`config.mk`:
```
export PLATFORM = ihp-sg13g2
export DESIGN_NAME = demux_stream
export DESIGN_NICKNAME = d
export VERILOG_FILES = /design/src/rtl/demux_pkg.sv /design/src/rtl/demux_slot.sv /design/src/rtl/demux_stream.sv
export SDC_FILE = /design/constraint.sdc
export NUM_CORES = 1
export LEC_CHECK = 0
export BUFFER_PORTS_ARGS = -buffer_cell sg13g2_buf_1
export CAP_MARGIN = 10
export CORE_AREA = 20 20 83 86
export CTS_BUF_LIST = sg13g2_buf_4 sg13g2_buf_8
export DETAILED_ROUTE_END_ITERATION = 6
export DIE_AREA = 0 0 103 106
export HOLD_SLACK_MARGIN = 0.02
export PLACE_DENSITY = 0.66
export SLEW_MARGIN = 20
export SYNTH_ARGS = -nofsm -noshare
export SYNTH_HDL_FRONTEND = slang
export SYNTH_HIERARCHICAL = 1
export SYNTH_SLANG_ARGS = --single-unit
```
`constraint.sdc`:
```
create_clock -name clk -period 1.4 [get_ports clk]
set_clock_uncertainty 0.2 [all_clocks]
set_input_delay 0 -clock clk [delete_from_list [all_inputs] [get_ports clk]]
set_output_delay 0 -clock clk [all_outputs]
set_load 0.005 [all_outputs]
```
`src/rtl/demux_pkg.sv`:
```
// ============================================================================
// Module : demux_pkg
// Brief  : Shared encodings and default sizes for the demux_stream block.
// Rev    : 1.0  initial release
// ============================================================================
`default_nettype none

package demux_pkg;

    localparam logic [0:0] SLOT_EMPTY = 1'b0;
    localparam logic [0:0] SLOT_FULL  = 1'b1;

    localparam int DEF_WIDTH   = 8;
    localparam int DEF_COUNT_W = 16;

endpackage : demux_pkg

`default_nettype wire

```
`src/rtl/demux_slot.sv`:
```
// ============================================================================
// Module : demux_slot
// Brief  : One-entry holding register with EMPTY/FULL control for one output.
// Rev    : 1.0  initial release
// ============================================================================
`default_nettype none

module demux_slot
    import demux_pkg::*;
#(
    parameter int WIDTH = DEF_WIDTH
) (
    input  logic             clk,
    input  logic             rst_n,
    input  logic             load,
    input  logic [WIDTH-1:0] din,
    output logic             valid,
    input  logic             ready,
    output logic [WIDTH-1:0] dout,
    output logic             can_load
);

    logic [0:0]       r_state;
    logic [WIDTH-1:0] r_data;
    logic             w_drain;

    assign w_drain  = (r_state == SLOT_FULL) && ready;
    assign valid    = (r_state == SLOT_FULL);
    assign dout     = r_data;
    // A full slot can still take a word in the same cycle its sink drains it.
    assign can_load = (r_state == SLOT_EMPTY) || ready;

    always_ff @(posedge clk or negedge rst_n) begin
        if (!rst_n) begin
            r_state <= SLOT_EMPTY;
            r_data  <= '0;
        end else begin
            case (r_state)
                SLOT_EMPTY: begin
                    if (load) begin
                        r_state <= SLOT_FULL;
                        r_data  <= din;
                    end
                end
                SLOT_FULL: begin
                    if (load) begin
                        r_state <= SLOT_FULL;
                        r_data  <= din;
                    end else if (w_drain) begin
                        r_state <= SLOT_EMPTY;
                    end
                end
                default: begin
                    r_state <= SLOT_EMPTY;
                end
            endcase
        end
    end

endmodule : demux_slot

`default_nettype wire

```
`src/rtl/demux_stream.sv`:
```
// ============================================================================
// Module : demux_stream
// Brief  : 1-to-2 registered stream demultiplexer with independent output
//          slots. Define DEMUX_COUNT_EN to add per-output delivery counters.
// Rev    : 1.0  initial release
// ============================================================================
`default_nettype none

module demux_stream
    import demux_pkg::*;
#(
    parameter int WIDTH   = DEF_WIDTH
`ifdef DEMUX_COUNT_EN
    ,
    parameter int COUNT_W = DEF_COUNT_W
`endif
) (
    input  logic               clk,
    input  logic               rst_n,
    input  logic [WIDTH-1:0]   in_data,
    input  logic               in_sel,
    input  logic               in_valid,
    output logic               in_ready,
    output logic [WIDTH-1:0]   out0_data,
    output logic               out0_valid,
    input  logic               out0_ready,
    output logic [WIDTH-1:0]   out1_data,
    output logic               out1_valid,
    input  logic               out1_ready
`ifdef DEMUX_COUNT_EN
    ,
    output logic [COUNT_W-1:0] cnt0,
    output logic [COUNT_W-1:0] cnt1
`endif
);

    logic w_can_load0;
    logic w_can_load1;
    logic w_accept;
    logic w_load0;
    logic w_load1;

    // Only the selected slot gates acceptance, so a stalled sink never blocks the other.
    assign in_ready = rst_n && (in_sel ? w_can_load1 : w_can_load0);
    assign w_accept = in_valid && in_ready;
    assign w_load0  = w_accept && !in_sel;
    assign w_load1  = w_accept &&  in_sel;

    demux_slot #(
        .WIDTH    (WIDTH)
    ) u_slot0 (
        .clk      (clk),
        .rst_n    (rst_n),
        .load     (w_load0),
        .din      (in_data),
        .valid    (out0_valid),
        .ready    (out0_ready),
        .dout     (out0_data),
        .can_load (w_can_load0)
    );

    demux_slot #(
        .WIDTH    (WIDTH)
    ) u_slot1 (
        .clk      (clk),
        .rst_n    (rst_n),
        .load     (w_load1),
        .din      (in_data),
        .valid    (out1_valid),
        .ready    (out1_ready),
        .dout     (out1_data),
        .can_load (w_can_load1)
    );

`ifdef DEMUX_COUNT_EN
    logic [COUNT_W-1:0] r_cnt0;
    logic [COUNT_W-1:0] r_cnt1;

    // Counters wrap silently at 2^COUNT_W.
    always_ff @(posedge clk or negedge rst_n) begin
        if (!rst_n) begin
            r_cnt0 <= '0;
            r_cnt1 <= '0;
        end else begin
            if (out0_valid && out0_ready) begin
                r_cnt0 <= r_cnt0 + COUNT_W'(1);
            end
            if (out1_valid && out1_ready) begin
                r_cnt1 <= r_cnt1 + COUNT_W'(1);
            end
        end
    end

    assign cnt0 = r_cnt0;
    assign cnt1 = r_cnt1;
`endif

endmodule : demux_stream

`default_nettype wire

```
* Word level (Yosys, flattened, before mapping) *
Cells that the tools add are included.

word-level totals
  output and inout bits = 19
  input port bits = 14
  register bits = 18

operators by class
  muxes and demuxes = 11
  reduce and logical (&&, ||, !) cells = 9
  bitwise gates (word level) = 2

operator list
  kind                 count
  $mux W8              2
  $mux W1              7
  $logic_and A1 B1 Y1  6
  $pmux W1 S2          2
  $logic_or A1 B1 Y1   2
  $not A1 Y1           2
  $logic_not A1 Y1     1

* Logic depth before layout (Yosys ltp) *
  word-level depth = 8
  mapped depth = 5
  mapped depth without buffers = 4

* Hierarchy *
The synthesis kept the hierarchy.

by module, submodules not included
  module        cells each  area each (um^2)  sequential area each (um^2)  times used
  demux_slot    20          649.6             440.9                        2
  demux_stream  7           67.1              0.0                          1

* Worst setup path after synthesis *
OpenSTA, ideal clock, no wires.

  path type = reg-to-reg
  from = register u_slot1.r_state, in the netlist u_slot1/valid
  to = register u_slot1.r_data[0], in the netlist u_slot1/dout[0]
  path slack = 373 ps
  setup time = 122 ps
  arrival time = 705 ps
  required time = 1078 ps
  cell stages (with the launch flop) = 6
  path buffers = 1
  clock period less this slack = 1027 ps
  cells stage by stage = dfrbpq_1 nand2b_1 nand2_1 nor2_1 buf_16 mux2_1

on the way
  longest elaborated chain between the ends = 6

RTL lines
  item                    line                RTL
  start, declared         demux_slot.sv:23    logic [0:0] r_state;
  start signal, assigned  demux_slot.sv:35    r_state <= SLOT_EMPTY;
  start signal, assigned  demux_slot.sv:41    r_state <= SLOT_FULL;
  start signal, assigned  demux_slot.sv:47    r_state <= SLOT_FULL;
  $not A1 Y1              -
  $logic_or A1 B1 Y1      demux_slot.sv:31    assign can_load = (r_state == SLOT_EMPTY) || ready;
  net w_can_load1         demux_stream.sv:38  logic w_can_load1;
  $mux W1                 demux_stream.sv:44  assign in_ready = rst_n && (in_sel ? w_can_load1 : w_can_load0);
  $logic_and A1 B1 Y1     demux_stream.sv:44
  $logic_and A1 B1 Y1     demux_stream.sv:45  assign w_accept = in_valid && in_ready;
  $logic_and A1 B1 Y1     demux_stream.sv:47  assign w_load1 = w_accept && in_sel;
  net w_load1             demux_stream.sv:41  logic w_load1;
  end signal, assigned    demux_slot.sv:42    r_data <= din;
  end signal, assigned    demux_slot.sv:48    r_data <= din;
  end, declared           demux_slot.sv:24    logic [WIDTH-1:0] r_data;

The timed path passes the listed nets, and every way through them passes these cells.
A chain may end at the register's enable or synchronous reset.

* Worst setup path after layout *
  from = input port out1_ready
  to = register u_slot1.r_state, in the netlist u_slot1/valid

on the way
  longest elaborated chain between the ends = 7
  elaborated cells on any way between the ends = 10
  those cells by class = mux: 5; reduce/logical: 5

RTL lines
  item                        line                                RTL
  start, declared             demux_stream.sv:29                  input logic out1_ready
  $logic_or A1 B1 Y1 *        demux_slot.sv:31
  net w_can_load1             demux_stream.sv:38
  $mux W1 *                   demux_stream.sv:44
  $logic_and A1 B1 Y1 *       demux_stream.sv:44
  $logic_and A1 B1 Y1 *       demux_stream.sv:45
  $logic_and A1 B1 Y1 *       demux_stream.sv:47
  net w_load1                 demux_stream.sv:41
  $mux W1 (on tied branches)  demux_slot.sv:46, demux_slot.sv:40
  $pmux W1 S2 *               demux_slot.sv:38                    case (r_state)
  end signal, assigned        demux_slot.sv:41
  end signal, assigned        demux_slot.sv:47
  end signal, assigned        demux_slot.sv:50                    r_state <= SLOT_EMPTY;

Mark *: on every way through the listed nets, which the timed path passes. The rest lies on a longest branch.

==> results.yml <==
power_and_ir_drop:
  clkPwrFrac: 0.198
  power_leakage_uw: 0.132
  cellInternalPower_uw: 1070
  pwr-share-seq: 0.660
  ir_drop_v: 0.00284
  p_sw_uw: 214
  p_per_area_nw_per_um2: 682
  comb_power_share: 0.142
  swShare: 0.167
logic_synthesis:
  synthTopCellsByArea: "dfrbpq_1, mux2_1, buf_16"
  synth_area_per_cell_um2: 29.1
  synth_top_area_cell: "dfrbpq_1"
  postSynthNetCount: 61
  ys_seq_area_frac: 0.645
  yosysUniqueCellTypes: 10
  synth_top_area_frac: 0.645
  ys_ff_latch: 18
  syn-cell-area_um2: 1370
  synth.yosys.warnings: 5
  syn_inst: 47
cts:
  cts.htree.levels: 2
  root_buffer: "buf_4"
  clock_latency_ps: 180
  cts_made_buffers: 5
  clk_pin_slew_worst_paths_ps: 40
  clock_path_buffers: 2
  cts.sinks: 18
  cts_tree: "built"
floorplanning:
  nWellTaps: 0
  rows: 16
  io_pins: 33
  die_h_um: 106
  start_util: 0.362
  core-area_um2: 3770
  fp.dieW_um: 103
  die_area_um2: 10900
route:
  wirelength_um: 2710
  wl_metal2_um: 1600
  routedWlPerCell_um: 26.0
  ant_nets: 0
  vias: 501
  dr_wl_metal3_um: 1110
  routed_via_density: 4.82
  post-route-drc-count: 0
  top_layer_used: "Metal4"
  drt_iter0_markers: 25
  wl_metal4_um: 2
  drtPass1Iterations: 4
placement:
  gp_congestion: 0.545
  place_hpwl_um: 2040
  place_ws_ps: 302
  placed_cells: 82
  port_buffers: 32
  placed_area_um2: 1550
critical_path:
  cp-end-kind: "flop"
  r2r_start: "u_slot1/valid"
  crit_fanout: 3
  cp-endpoint: "u_slot1/valid"
  required_ps: 1270
  startpoint_type: "input pin"
  r2r_end: "u_slot1/valid"
  cp.arrival_ps: 1200
  path_class: "in -> reg"
  regToRegSetupSlack_ps: 130
  rr_worst_depth: 6
  startpoint: "out1_ready"
global_routing:
  grt_max_degree: 9
  grt_pass1_wl_um: 4240
  grt.total_usage: 0.0373
  grt_pass1_vias: 601
  antenna_found_initial: 0
  grt_overflow: 0
layout:
  drive_above_1_share: 0.0962
  fillers: 210
  fin_util: 0.497
  final_cells: 104
  nNetsFinal: 118
  final_area_um2: 1880
  syn_to_final_growth_pct: 37.3
  antenna_cells: 0
timing:
  max_slew_margin: 0.910
  hold_violations: 0
  tns_ps: 0
  finalCritPeriodShare: 0.952
  min_period_ps: 1330
  drv_slew: 0
  worst_pin_slew_ps: 226
  drv_fanout: 0
  rsz0062_at_grt: "no"
  setup_slack_ps: 67.2
  finalSetupViolations: 0
  fmax_ghz: 0.750
outcome:
  status: "completed"
min_path:
  min_path_type: "in -> reg"
run:
  maxCapViolations: 0
==> flip-flops by register name (all words and copies together), names as in the netlist <==
signal and cells:
u_slot1/dout 8, u_slot0/dout 8, u_slot1/valid 1, u_slot0/valid 1
==> Yosys cell counts <==
master,n
nand2_1,2
dfrbpq_1,18
nand2b_2,1
buf_16,2
nand2b_1,4
mux2_1,16
nor2_2,1
inv_1,1
a21oi_2,1
nor2_1,1
==> layout by cell type (no fill, tap or decap) <==
| master | netlist | final |
|---|---|---|
| buf_4 | 0 | 5 |
| buf_1 | 0 | 35 |
| nand2b_1 | 4 | 4 |
| nand2_1 | 2 | 2 |
| inv_1 | 1 | 3 |
| nor2_2 | 1 | 1 |
| a21oi_2 | 1 | 1 |
| dlygate4sd3_1 | 0 | 15 |
| dfrbpq_1 | 18 | 18 |
| nor2_1 | 1 | 1 |
| mux2_1 | 16 | 16 |
| nand2b_2 | 1 | 1 |
| buf_2 | 0 | 2 |
==> metrics by stage <==
stage	total power, uW	hold WS, ps
detailed placement	1010	6.86
finish	1280	35.9
global route	1330	50.1
global placement	1000	0.199
floorplan	923	-145
CTS	1280	50.5
==> metal layers <==
layer | global-route usage | vias up
Metal1 | - | 286
Metal2 | 0.104 | 213
Metal3 | 0.0527 | 2
Metal4 | 0 | 0
Metal5 | 0 | -
==> cell type report <==
class	count	area, um^2	area share
flip-flops and latches	18	882	0.470
repair buffers	52	517	0.276
multi-input cells	26	388	0.207
clock buffers	5	72.6	0.0387
clock inverters	2	10.9	0.00580
inverters	1	5.44	0.00290
==> kinds of logic after synthesis <==
| group | Yosys count | share of synthesized area |
|---|---|---|
| mux | 16 | 0.212 |
| compound gates | 1 | 0.0106 |
| flops | 18 | 0.645 |
| buf+inv | 3 | 0.0704 |
| simple gates | 9 | 0.0611 |
==> what timing repair did <==
item,4_1_cts,5_1_grt
endpoints found under the setup margin,0,1
setup buffers,0,0
endpoints found under the hold margin,21,0
gates resized for setup,0,1
hold buffers,15,0
==> worst min-delay path by stage <==
| stage | from | to | slack [ps] | cells past startpoint |
|---|---|---|---|---|
| finish | in_sel | u_slot1/dout[6] | 40 | 5 |
| global route | in_sel | u_slot1/dout[0] | 50 | 5 |
| CTS | in_sel | u_slot1/dout[6] | 50 | 5 |
| detailed placement | in_data[6] | u_slot0/dout[6] | 7 | 2 |
| global placement | in_data[6] | u_slot1/dout[6] | 0.2 | 2 |
| floorplan | rst_n | in_ready | -140 | 2 |
==> power groups by stage <==
| stage | Sequential (uW) | Clock (uW) | Combinational, uW |
|---|---|---|---|
| 2_1_floorplan | 849 | 0 | 73.7 |
| 3_3_place_gp | 849 | 0 | 153 |
| 3_5_place_dp | 852 | 0 | 154 |
| 4_1_cts | 846 | 249 | 185 |
| 5_1_grt | 853 | 273 | 199 |
| 6_report | 845 | 253 | 181 |
==> worst max-delay path: stages <==
cell and delay [ps]:
dlygate4sd3_1 340, buf_1 60, nand2b_1 80, nand2_1 80
nor2_1 90, buf_2 110, dlygate4sd3_1 370, nand2b_1 60
No activity file was read; power rests on OpenSTA's default activity.
